--- config.mk ---
export PLATFORM = ihp-sg13g2
export DESIGN_NAME = fetch_unit
export DESIGN_NICKNAME = d
export VERILOG_FILES = /design/src/rtl/fetch_unit.sv
export SDC_FILE = /design/constraint.sdc
export NUM_CORES = 1
export LEC_CHECK = 0
export BUFFER_PORTS_ARGS = -buffer_cell sg13g2_buf_4
export CAP_MARGIN = 20
export CORE_AREA = 20 20 135 138
export DETAILED_ROUTE_END_ITERATION = 8
export DIE_AREA = 0 0 155 158
export GPL_TIMING_DRIVEN = 0
export HOLD_SLACK_MARGIN = 0.06
export PLACE_DENSITY_LB_ADDON = 0.1
export REMOVE_ABC_BUFFERS = 1
export SLEW_MARGIN = 15
export SYNTH_ARGS = -nofsm -noshare
export SYNTH_HDL_FRONTEND = slang
export SYNTH_SLANG_ARGS = --single-unit
--- constraint.sdc ---
create_clock -name clk -period 0.98 [get_ports clk]
set_input_delay 0.147 -clock clk [delete_from_list [all_inputs] [get_ports clk]]
set_output_delay 0.147 -clock clk [all_outputs]
set_load 0.005 [all_outputs]
--- src/rtl/fetch_unit.sv ---
// Instruction fetch stage: reads one word at a time into a single-entry instruction
// register, pulses pc_inc per captured word and forwards branch redirects to the PC.
module fetch_unit #(
  parameter int unsigned ADDR_W = 11,
  parameter int unsigned DATA_W = 16
) (
  input  logic              clk,
  input  logic              rst_n,
  input  logic [ADDR_W-1:0] pc,
  output logic              pc_inc,
  output logic              pc_load,
  output logic [ADDR_W-1:0] pc_target,
  input  logic              br_valid,
  input  logic [ADDR_W-1:0] br_target,
  output logic              mem_req,
  output logic [ADDR_W-1:0] mem_addr,
  input  logic              mem_ack,
  input  logic [DATA_W-1:0] mem_rdata,
  output logic              ir_valid,
  output logic [DATA_W-1:0] ir_data,
  output logic [ADDR_W-1:0] ir_pc,
  input  logic              ir_ready
);

  typedef enum logic [1:0] {
    S_IDLE  = 2'd0,
    S_REQ   = 2'd1,
    S_HOLD  = 2'd2,
    S_DRAIN = 2'd3
  } state_t;

  state_t              state, state_nx;
  logic [ADDR_W-1:0]   pending, pending_nx;
  logic                pc_inc_nx, pc_load_nx, mem_req_nx, ir_valid_nx;
  logic [ADDR_W-1:0]   pc_target_nx, mem_addr_nx, ir_pc_nx;
  logic [DATA_W-1:0]   ir_data_nx;

  // State and registered outputs
  always_ff @(posedge clk) begin
    if (!rst_n) begin
      state     <= S_IDLE;
      pending   <= '0;
      pc_inc    <= 1'b0;
      pc_load   <= 1'b0;
      pc_target <= '0;
      mem_req   <= 1'b0;
      mem_addr  <= '0;
      ir_valid  <= 1'b0;
      ir_data   <= '0;
      ir_pc     <= '0;
    end else begin
      state     <= state_nx;
      pending   <= pending_nx;
      pc_inc    <= pc_inc_nx;
      pc_load   <= pc_load_nx;
      pc_target <= pc_target_nx;
      mem_req   <= mem_req_nx;
      mem_addr  <= mem_addr_nx;
      ir_valid  <= ir_valid_nx;
      ir_data   <= ir_data_nx;
      ir_pc     <= ir_pc_nx;
    end
  end

  // Next-state logic; an issued request can never be withdrawn, hence DRAIN
  always_comb begin
    state_nx = state;
    unique case (state)
      S_IDLE:  state_nx = S_REQ;
      S_REQ: begin
        if (br_valid)     state_nx = mem_ack ? S_REQ : S_DRAIN;
        else if (mem_ack) state_nx = S_HOLD;
      end
      S_HOLD:  if (br_valid || ir_ready) state_nx = S_REQ;
      S_DRAIN: if (mem_ack) state_nx = S_REQ;
      default: state_nx = S_IDLE;
    endcase
  end

  // Next values of the registered outputs
  always_comb begin
    pc_inc_nx    = 1'b0;
    pc_load_nx   = 1'b0;
    pc_target_nx = pc_target;
    mem_req_nx   = mem_req;
    mem_addr_nx  = mem_addr;
    ir_valid_nx  = ir_valid;
    ir_data_nx   = ir_data;
    ir_pc_nx     = ir_pc;
    pending_nx   = pending;

    if (br_valid && state != S_IDLE) begin
      pc_load_nx   = 1'b1;
      pc_target_nx = br_target;
      ir_valid_nx  = 1'b0;
    end

    unique case (state)
      S_IDLE: begin
        mem_addr_nx = pc;
        mem_req_nx  = 1'b1;
      end
      S_REQ: begin
        if (br_valid) begin
          if (mem_ack) mem_addr_nx = br_target;
          else         pending_nx  = br_target;
        end else if (mem_ack) begin
          ir_data_nx  = mem_rdata;
          ir_pc_nx    = mem_addr;
          ir_valid_nx = 1'b1;
          mem_req_nx  = 1'b0;
          pc_inc_nx   = 1'b1;
        end
      end
      S_HOLD: begin
        if (br_valid) begin
          mem_addr_nx = br_target;
          mem_req_nx  = 1'b1;
        end else if (ir_ready) begin
          ir_valid_nx = 1'b0;
          mem_addr_nx = ir_pc + ADDR_W'(1);
          mem_req_nx  = 1'b1;
        end
      end
      S_DRAIN: begin
        if (br_valid) pending_nx = br_target;
        if (mem_ack) begin
          mem_addr_nx = br_valid ? br_target : pending;
          mem_req_nx  = 1'b1;
        end
      end
      default: ;
    endcase
  end

endmodule
**Word-level counts from Yosys, hierarchy flattened**

Cells that the tools add are included.

- Input port bits: 43
- Bits in writable memories: 0
- Latch bits: 0
- Memories kept: 0
- Register bits after elaboration: 66
- Bits in read-only memories: 0
- Output and inout bits: 53
- Word-level logic and storage cells: 66

- Order comparisons: 0
- Div/mod/pow operators: 0
- Reduce and logical (&&, ||, !) cells: 11
- Multipliers: 0
- Add/sub/neg operators: 1
- Shift-type cells: 0
- Eq/ne operators: 11
- Bitwise operators: 3
- Muxes and demuxes: 30

Operators with widths:

| cell | count |
|---|---|
| two-way mux 11 bit | 8 |
| one-hot mux 11 bit (4 select lines) | 1 |
| one-hot mux 11 bit (2 select lines) | 1 |
| two-way mux 1 bit | 12 |
| inequality test 2 bit (second input constant) | 6 |
| adder 11 x 1 -> 11 bit (second input constant) | 1 |
| two-way mux 2 bit | 5 |
| AND reduction 3 bit | 3 |
| one-hot mux 2 bit (4 select lines) | 1 |
| AND reduction 4 bit | 2 |
| inequality test 3 bit (second input constant) | 2 |
| == test 2 bit (second input constant) | 2 |
| one-hot mux 1 bit (4 select lines) | 1 |
| nonzero test 2 bit | 2 |
| NOT 1 bit | 3 |
| OR reduction 3 bit | 1 |
| == test 2 x 1 -> 1 bit (second input constant) | 1 |
| logical NOT 2 bit | 1 |
| one-hot mux 1 bit (2 select lines) | 1 |
| logical AND 1 bit | 1 |
| logical OR 1 bit | 1 |

**Logic depth before layout (Yosys ltp)**

Gate-level depths: netlist of run 1.

- Depth after elaboration: 6
- Gate-level depth with buffers: 7
- Depth with buffers taken out: 5

**Worst setup path after synthesis of run 1**

Ideal clock, no wire load.

- Kind: register -> register
- Start point: reg state[0]
- End point: reg pc_target[2]
- Stages on the path, launching flop included: 6
- Path buffers: 2
- Arrival: 0.870 ns
- Library setup time: 0.117 ns
- Required time: 0.863 ns
- Period minus slack after synthesis: 0.988 ns
- Setup slack: -0.008 ns
- Path through: dfrbpq_1 > buf_16 > o21ai_1 > buf_8 > mux2_1 > and2_1

- Cells in the longest elaborated chain, start to end: 2

RTL lines:

| element | RTL line | text |
|---|---|---|
| start: declaration | 32 | `state_t state, state_nx;` |
| start signal: assignment | 52 | `state <= state_nx;` |
| nonzero test 2 bit | 92 | `if (br_valid && state != S_IDLE) begin` |
| logical AND 1 bit | 92 |  |
| end signal: assignment | 56 | `pc_target <= pc_target_nx;` |
| end: declaration | 12 | `output logic [ADDR_W-1:0] pc_target,` |

No other way between the ends.
A chain may end at the register's enable or synchronous reset.

**Worst setup path after layout of run 1**

- Start point: reg state[0]
- End point: reg ir_data[0]

- Cells in the longest elaborated chain, start to end: 2

RTL lines:

| element | RTL line | text |
|---|---|---|
| == test 2 x 1 -> 1 bit | 98 | `unique case (state)` |
| AND reduction 3 bit (no source line) | - |  |
| end signal: assignment | 60 | `ir_data <= ir_data_nx;` |
| end: declaration | 20 | `output logic [DATA_W-1:0] ir_data,` |

No other way between the ends.

==> results.yml, run 1 <==
synth:
  ys_ff_latch: 66
  ys_seq_area_share_pct: 52.74
  ys_top_cells_by_area: "dfrbpq_1 (53%), a21oi_1 (9.0%), mux2_1 (6.5%), nand2b_1 (4.4%), nand2_1 (4.0%)"
  netlist_area_mm2: 0.006131
  synth_area_leader_cell: "dfrbpq_1"
  synth_top_area_share_pct: 52.74
  synth_cell_types: 26
  synth_area_per_cell_um2: 17.03
  ys_warn_count: 1
  syn_inst: 360
timing:
  finalSetupViolCount: 64
  finalCritPeriodShare_pct: 123.9
  finalCriticalPeriod_ns: 1.214
  layout_setup_ws_ns: -0.2338
  drv_fanout: 1
  drv_slew: 0
  max_slew_margin_pct: 91.44
  setup_tns_ns: -8.101
  hold-worst-slack_ns: 0.07452
  skew_ns: 0.005074
  worst_pin_slew_ns: 0.2146
  max_freq_mhz: 823.8
  hold_viol: 0
  rsz0062_at_grt: "true"
global_route:
  grt_pass1_vias: 3402
  gr-total-overflow: 0
  antenna_found_initial: 0
  grt_pass1_wl_mm: 23.42
  gr-usage-all-layers_pct: 8.710
  grt_max_degree: 17
final_layout:
  final_area_mm2: 0.01024
  area_growth_pct: 66.97
  final_cell_mix: "buf_4 (101), tiehi (66), dfrbpq_1 (57)"
  drive_gt1_share_pct: 37.64
  utilization_pct: 78.69
  layout.nets: 666
  final_common_cell: "buf_4"
  n_antenna_cell: 0
floorplan:
  dieHeight_um: 158
  io_pins: 96
  rows: 30
  n_tap_cell: 0
  dieArea_mm2: 0.02449
  start_util_pct: 47.13
  core_mm2: 0.01301
  die_w_um: 155
setup_path:
  critPathSlowestCell: "dfrbpq_2"
  worst_path_largest_cell_delay_ns: 0.19
  r2r_slack_ns: -0.23
  crit_end: "ir_data[0]"
  startpoint: "state[0]"
  cp-end-kind: "register"
  cp_common_cell: "buf_8"
  cp-start-kind: "register"
  cp_max_fo: 6
  reg2reg_depth: 9
  crit_type: "reg2reg"
  r2r-start: "state[0]"
  timing.rr.end: "ir_data[0]"
  crit_chain: "buf_8, nor2b_2, buf_8, nor2b_2, buf_8, buf_16, buf_1, nand2b_1, a21oi_1"
  worstPathRequired_ns: 1.19
  worst_ep_arrival_time_ns: 1.43
outcome:
  violations: "fanout limit, setup timing"
  outcome: "finished, violations left"
placement:
  post-dp-hpwl_mm: 10.91
  place_area_mm2: 0.007996
  port_buffers: 95
  gp_congestion: 0.5039
detailed_routing:
  drt.antenna.violating_nets: 0
  routed_wl_mm: 16.32
  viasPerCell: 5.364
  routedWlPerCell_um: 25.70
  metal3_length_mm: 6.239
  wl_metal4_um: 678
  drtIter0Drc: 176
  wl_metal2_mm: 9.400
  drtPass1Iterations: 4
  drc_errors: 0
  vias: 3406
power_and_ir_drop:
  vdd_drop_max_uv: 9130
  internal_power_mw: 5.673
  p_leak_nw: 278.6
  comb_power_share_pct: 14.1
  power_frac_seq_pct: 55.7
  power_switching_mw: 1.286
  p_per_area_mw_per_mm2: 679.9
  power_frac_clock_pct: 30.2
  p_sw_share_pct: 18.48
  power.total_mw: 6.960
cts:
  clock_path_buffers: 2
  clkLatencyLatePin_ns: 0.33
  cts.sinks: 66
  cts_tree: "done"
  cts_buffers: 17
  clk_pin_slew_worst_paths_ns: 0.03
  root_buffer: "buf_4"
  h-tree-depth: 4
flow_run:
  cap_violations: 0
worst_hold_path:
  hold_class: "in2reg"
## flip-flops by register name, summed over array words and instances, names as in the netlist
signal,cells
ir_data,16
ir_pc,11
mem_addr,11
pc_target,11
pending,11
state,2
ir_valid,1
mem_req,1
pc_inc,1
pc_load,1
## layer usage
| metal | GRT usage (%) | part of all wire (%) |
|---|---|---|
| Metal5 | 0 | 0 |
| Metal4 | 0.2326 | 4.2 |
| Metal3 | 12.00 | 38 |
| Metal2 | 24.34 | 58 |
## worst min path at each step
| stage | startpoint | to | slack, ns | cells past startpoint |
|---|---|---|---|---|
| floorplan | rst_n | ir_valid | 0.23 | 2 |
| global placement | ir_data[9] | ir_data[9] | 0.30 | 2 |
| detailed placement | ir_data[2] | ir_data[2] | 0.30 | 2 |
| CTS | ir_ready | ir_valid | 0.08 | 4 |
| global route | rst_n | mem_addr[3] | 0.07 | 4 |
| finish | rst_n | mem_addr[3] | 0.07 | 4 |
## synth_stat cells
cell type and instances:
dfrbpq_1 66, a21oi_1 61, nand2_1 34, nand2b_1 30, nor2_1 28, mux2_1 22
and2_1 16, o21ai_1 16, a22oi_1 13, buf_1 13, nor2b_1 12, buf_2 10
xnor2_1 7, a221oi_1 6, inv_1 6, nor3_1 4, nand4_1 3, xor2_1 3
buf_4 2, nand3_1 2, and3_1 1, and4_1 1, buf_16 1, buf_8 1
nor2b_2 1, tiehi 1
## layout make-up
cell class | instances | area [µm²]
flip-flops and latches | 66 | 3250
repair buffers | 206 | 3163
multi-input cells | 260 | 2843
fillers | 513 | 2772
tie cells | 66 | 479.0
clock buffers | 17 | 391.9
clock inverters | 14 | 76.20
inverters | 6 | 34.47
## cells by family (layout without fill, tap and decap cells)
family,count (synthesis),after routing,share of synthesized area (%)
and+or+nand+nor,132,132,17.99
AOI/OAI and AO/OA,96,96,15.12
DFF,66,66,52.74
buffers and inverters,33,243,5.150
muxes,22,22,6.511
xor gates and xnor gates,10,10,2.368
other,1,66,0.1184
## worst max-delay path: cells and delay by family, from the launching register on
kind / cells / cell delay [ns]
buffers and inverters: 5 / 0.44
and+or+nand+nor: 3 / 0.38
DFF: 1 / 0.19
AOI/OAI and AO/OA: 1 / 0.06
## stage by stage
stage,setup WS [ns],instances
3_3_place_gp,-1.343,493
2_1_floorplan,-0.7350,398
3_5_place_dp,-1.099,534
6_report,-0.2338,635
5_1_grt,-0.2821,635
4_1_cts,-0.1654,620
## power groups by stage
stage | clock (mW) | combinational [mW] | sequential [mW]
3_3_place_gp | 0 | 0.593 | 3.91
2_1_floorplan | 0 | 0.280 | 3.90
3_5_place_dp | 0 | 0.653 | 3.90
5_1_grt | 2.23 | 1.05 | 3.88
4_1_cts | 2.14 | 0.872 | 3.87
6_report | 2.10 | 0.981 | 3.88
## timing repair
item | 4_1_cts | 5_1_grt
gates resized for setup | 117 | 64
hold endpoints to repair | 27 | 1
hold buffers | 27 | 1
endpoints found under the setup margin | 66 | 66
pin swaps | 35 | 25
setup buffers | 31 | 18
(Power assumes the default switching activity.)
==> inputs of run 2 (changes only) <==
==> config.mk (replaced) <==
export PLATFORM = ihp-sg13g2
export DESIGN_NAME = fetch_unit
export DESIGN_NICKNAME = d
export VERILOG_FILES = /design/src/rtl/fetch_unit.sv
export SDC_FILE = /design/constraint.sdc
export NUM_CORES = 1
export LEC_CHECK = 0
export BUFFER_PORTS_ARGS = -buffer_cell sg13g2_buf_2
export CAP_MARGIN = 10
export CORE_AREA = 20 20 135 138
export DETAILED_ROUTE_END_ITERATION = 8
export DIE_AREA = 0 0 155 158
export GPL_TIMING_DRIVEN = 0
export HOLD_SLACK_MARGIN = 0.06
export PLACE_DENSITY_LB_ADDON = 0.1
export REMOVE_ABC_BUFFERS = 1
export SLEW_MARGIN = 20
export SYNTH_ARGS = -nofsm -noshare
export SYNTH_HDL_FRONTEND = slang
export SYNTH_SLANG_ARGS = --single-unit
==> run 2 against run 1 <==
  * The run still ends with fanout limit, setup timing unresolved
  * Highest routed layer is now Metal5
  * Register-to-register slack got worse by 0.04 ns
  * Critical endpoint is now mem_addr[0]
  * Global-route usage decreased by 0.36 points
  * Sequential share of layout area grew 2.7 points
==> results.yml, run 2 (same netlist as run 1, synthesis figures left out) <==
outcome:
  outcome: "finished, violations left"
  violations: "fanout limit, setup timing"
timing:
  finalSetupViolCount: 66
  finalCriticalPeriod_ns: 1.251
  max_slew_margin_pct: 91.36
  drv_slew: 0
  hold-worst-slack_ns: 0.1045
  worst_pin_slew_ns: 0.2168
  max_freq_mhz: 799.2
  finalCritPeriodShare_pct: 127.7
  skew_ns: 0.003279
  layout_setup_ws_ns: -0.2713
  setup_tns_ns: -13.32
  drv_fanout: 1
  rsz0062_at_grt: "true"
  hold_viol: 0
global_route:
  gr-total-overflow: 0
  grt_max_degree: 17
  grt_pass1_vias: 3309
  gr-usage-all-layers_pct: 8.354
  antenna_found_initial: 0
  grt_pass1_wl_mm: 22.40
floorplan:
  n_tap_cell: 0
  core_mm2: 0.01301
  rows: 30
  io_pins: 96
  dieArea_mm2: 0.02449
  die_w_um: 155
  dieHeight_um: 158
  start_util_pct: 47.13
cts:
  h-tree-depth: 4
  clock_path_buffers: 2
  clk_pin_slew_worst_paths_ns: 0.03
  cts.sinks: 66
  cts_tree: "done"
  clkLatencyLatePin_ns: 0.33
  root_buffer: "buf_4"
  cts_buffers: 17
power_and_ir_drop:
  p_per_area_mw_per_mm2: 726.0
  power.total_mw: 6.833
  vdd_drop_max_uv: 19700
  p_leak_nw: 307.5
setup_path:
  worst_ep_arrival_time_ns: 1.47
  worst_path_largest_cell_delay_ns: 0.20
  reg2reg_depth: 10
  r2r-start: "state[0]"
  cp-end-kind: "register"
  cp_max_fo: 7
  crit_type: "reg2reg"
  startpoint: "state[0]"
  critPathSlowestCell: "dfrbpq_2"
  cp-start-kind: "register"
  worstPathRequired_ns: 1.20
  crit_chain: "buf_16, buf_16, nor2b_2, buf_8, buf_1, buf_8, and2_2, a221oi_1, a21oi_1, and2_1"
flow_run:
  cap_violations: 0
detailed_routing:
  drtIter0Drc: 170
  drc_errors: 0
  routed_wl_mm: 15.21
  drt.antenna.violating_nets: 0
  drtPass1Iterations: 4
  routedWlPerCell_um: 24.65
  vias: 3281
  viasPerCell: 5.318
final_layout:
  fillers: 587
  utilization_pct: 72.34
  final_cell_mix: "buf_2 (107), tiehi (66), dfrbpq_1 (63)"
  final_common_cell: "buf_2"
  multi_input_area_mm2: 0.002732
  register_area_mm2: 0.003239
  n_antenna_cell: 0
  drive_gt1_share_pct: 31.77
  final_area_mm2: 0.009411
  area_growth_pct: 53.51
  largest-register: "ir_data"
  largest_reg_flops: 16
  fin_cells: 617
  layout.nets: 648
placement:
  port_buffers: 95
  post-dp-hpwl_mm: 10.77
  dp.cells: 535
  gp_congestion: 0.5048
  place_worst_setup_slack_ns: -1.330
  place_area_mm2: 0.007486
worst_hold_path:
  min_path_cells: 3
  hold_class: "in2reg"
  hold_path_startpoint: "rst_n"
-- run 2: worst max-delay path, delay by kind of cell, from the launching register on --
family / cells / cell delay [ns]
compound gates: 2 / 0.28
simple gates: 3 / 0.26
flops: 1 / 0.20
buf+inv: 5 / 0.39
-- run 2: layout make-up --
type / count / share of cell area (%)
Clock buffer: 17 / 4.164
Clock inverter: 14 / 0.8097
Inverter: 6 / 0.3663
Multi-Input combinational cell: 260 / 29.03
Sequential cell: 66 / 34.41
Tie cell: 66 / 5.090
Timing Repair Buffer: 188 / 26.12
-- run 2: worst paths after layout --
check	endpoint	slack, ns
hold reg to reg	ir_data[10]	0.30
hold / removal	pc_target[8]	0.10
setup reg to reg	mem_addr[0]	-0.27
setup / recovery	mem_addr[0]	-0.27
-- run 2: timing repair --
item                                    CTS  global route
endpoints found under the setup margin   66            66
hold buffers                             27             1
pin swaps                                22            23
gates resized for setup                  98            45
setup buffers                            16            11
endpoints found under the hold margin    27             3
-- run 2: report_power, final --
group / total (mW) / internal (mW) / switching (mW)
Clock: 2.12 / 1.27 / 0.843
Sequential: 3.87 / 3.81 / 0.0607
Combinational: 0.852 / 0.492 / 0.360
Total: 6.83 / 5.57 / 1.26
-- run 2: per-layer routing --
metal / up-vias / GRT usage (%) / wire, µm
Metal5: - / 0 / 41
Metal4: 5 / 0.1163 / 519
Metal3: 100 / 11.92 / 5965
Metal2: 1452 / 22.91 / 8680
Metal1: 1724 / - / -
==> inputs of run 3 (changes only) <==
--- a/config.mk
+++ b/config.mk
@@ -10,7 +10,7 @@
 export CORE_AREA = 20 20 135 138
 export DETAILED_ROUTE_END_ITERATION = 8
 export DIE_AREA = 0 0 155 158
-export GPL_TIMING_DRIVEN = 0
+export GPL_TIMING_DRIVEN = 1
 export HOLD_SLACK_MARGIN = 0.06
 export PLACE_DENSITY_LB_ADDON = 0.1
 export REMOVE_ABC_BUFFERS = 1
==> run 3 against run 2 <==
  * The flow still finishes with violations (fanout limit, setup timing)
  * Clock power decreased by 2%
  * Via count down 1.4%
  * Combinational power down 5.3%
  * Non-clock buffer count grew 16
  * Clock-buffer cell count did not move
  * Register-to-register slack gained 0.27 ns
  * Maximum frequency increased by 27%
  * Sequential power barely moved
  * Worst hold slack about the same
  * Critical path depth shrank 3
  * Sequential cell count did not move
  * Critical path type unchanged
  * Critical endpoint is now mem_addr[6]
  * Largest cell class unchanged
==> results.yml, run 3 (same netlist as run 1, synthesis figures left out) <==
final_layout:
  layout.nets: 664
  largest-register: "ir_data"
  final_cell_mix: "buf_2 (113), tiehi (66), dfrbpq_1 (64)"
  largest_reg_flops: 16
  area_growth_pct: 52.65
  n_antenna_cell: 0
  multi_input_area_mm2: 0.002683
  drive_gt1_share_pct: 29.07
  fin_cells: 633
  final_common_cell: "buf_2"
  fillers: 604
  register_area_mm2: 0.003237
timing:
  hold_viol: 0
  rsz0062_at_grt: "true"
  finalCritPeriodShare_pct: 100.4
  layout_setup_ws_ns: -0.003962
  skew_ns: 0.004188
  drv_slew: 0
  setup_tns_ns: -0.01244
  max_slew_margin_pct: 91.61
  hold-worst-slack_ns: 0.1041
  drv_fanout: 1
  finalSetupViolCount: 5
  finalCriticalPeriod_ns: 0.9840
  worst_pin_slew_ns: 0.2104
  max_freq_mhz: 1016
floorplan:
  start_util_pct: 47.13
  n_tap_cell: 0
  io_pins: 96
  rows: 30
  dieArea_mm2: 0.02449
  die_w_um: 155
  dieHeight_um: 158
  core_mm2: 0.01301
cts:
  clkLatencyLatePin_ns: 0.33
  root_buffer: "buf_4"
  cts.sinks: 66
  clock_path_buffers: 2
  cts_tree: "done"
  clk_pin_slew_worst_paths_ns: 0.04
  h-tree-depth: 4
  cts_buffers: 17
setup_path:
  r2r-start: "state[0]"
  worst_ep_arrival_time_ns: 1.19
  cp-end-kind: "register"
  worstPathRequired_ns: 1.18
  r2r_slack_ns: -0.004
  cp_max_fo: 8
  timing.rr.end: "mem_addr[6]"
  crit_type: "reg2reg"
  reg2reg_depth: 7
  cp-start-kind: "register"
detailed_routing:
  viasPerCell: 5.111
  drc_errors: 0
  routedWlPerCell_um: 22.16
  drtIter0Drc: 163
  drtPass1Iterations: 4
  vias: 3235
  drt.antenna.violating_nets: 0
  routed_wl_mm: 14.03
placement:
  port_buffers: 95
  post-dp-hpwl_mm: 10.61
  gp_congestion: 0.5152
  dp.cells: 562
  place_worst_setup_slack_ns: -0.07784
worst_hold_path:
  hold_path_startpoint: "ir_ready"
  hold_class: "in2reg"
  min_path_cells: 4
  holdPathEnd: "ir_valid"
power_and_ir_drop:
  vdd_drop_max_uv: 7045
  p_per_area_mw_per_mm2: 719.7
  p_leak_nw: 303.5
global_route:
  gr-total-overflow: 0
  gr-usage-all-layers_pct: 7.973
  grt_pass1_wl_mm: 21.62
  grt_max_degree: 17
  grt_pass1_vias: 3338
  antenna_found_initial: 0
flow_run:
  cap_violations: 0
outcome:
  outcome: "finished, violations left"
  violations: "fanout limit, setup timing"
-- run 3: changes by cell type in the layout (fill, tap and decap cells not counted), moves of 4 or more --
| cell | change |
|---|---|
| buf_16 | -4 |
| nand2_2 | -6 |
| buf_2 | +6 |
| buf_1 | +13 |
| nand2_1 | +6 |
-- run 3: area by class of cell --
cell class,count,share of cell area [%]
flip-flops and latches,66,34.59
repair buffers,204,26.27
tie cells,66,5.118
multi-input cells,260,28.67
clock inverters,14,0.8143
clock buffers,17,4.188
inverters,6,0.3490
-- run 3: per-stage QoR --
step / cell area [µm²] / power (mW) / utilization (%)
final: 9359 / 6.736 / 71.94
after global routing: 9359 / 6.994 / 71.94
after CTS: 8998 / 6.723 / 69.16
after detailed placement: 7976 / 4.548 / 61.31
after global placement: 7976 / 4.537 / 61.31
after floorplan: 6320 / 4.177 / -
-- run 3: timing repair --
| item | in CTS | in global routing |
|---|---|---|
| endpoints found under the hold margin | 27 | 2 |
| hold buffers | 27 | 1 |
| pin swaps | 4 | 13 |
| resized for setup | 12 | 45 |
| endpoints found under the setup margin | 31 | 56 |
| setup buffers | 7 | 6 |
-- run 3: power breakdown --
group / internal (mW) / switching [mW] / total [mW]
combinational: 0.466 / 0.341 / 0.807
clock: 1.27 / 0.795 / 2.07
sequential: 3.81 / 0.0554 / 3.86
-- run 3: worst max path at each step --
stage          slack, ns     start            to  cells past startpoint
3_3_place_gp       -0.07  state[0]  mem_addr[10]                      7
4_1_cts            -0.01  state[0]   mem_addr[6]                      7
3_5_place_dp       -0.08  state[0]  mem_addr[10]                      7
2_1_floorplan      -0.73  state[0]    ir_data[0]                      4
6_report          -0.004  state[0]   mem_addr[6]                      7
5_1_grt            -0.09  state[0]   mem_addr[6]                      7
-- run 3: metal layers --
layer | GRT usage (%) | wire length [µm] | share of wire (%) | vias up
Metal5 | 0 | 0 | 0 | -
Metal4 | 0 | 353 | 2.5 | 2
Metal3 | 11.15 | 5566 | 40 | 63
Metal2 | 22.27 | 8109 | 58 | 1416
Metal1 | - | - | - | 1754
-- run 3: worst max-delay path: stages, from the launching register on --
cell	delay (ns)
dfrbpq_2	0.21
nor2b_2	0.12
buf_2	0.09
buf_4	0.12
a22oi_1	0.07
a21oi_1	0.11
a21oi_1	0.05
a21oi_1	0.09
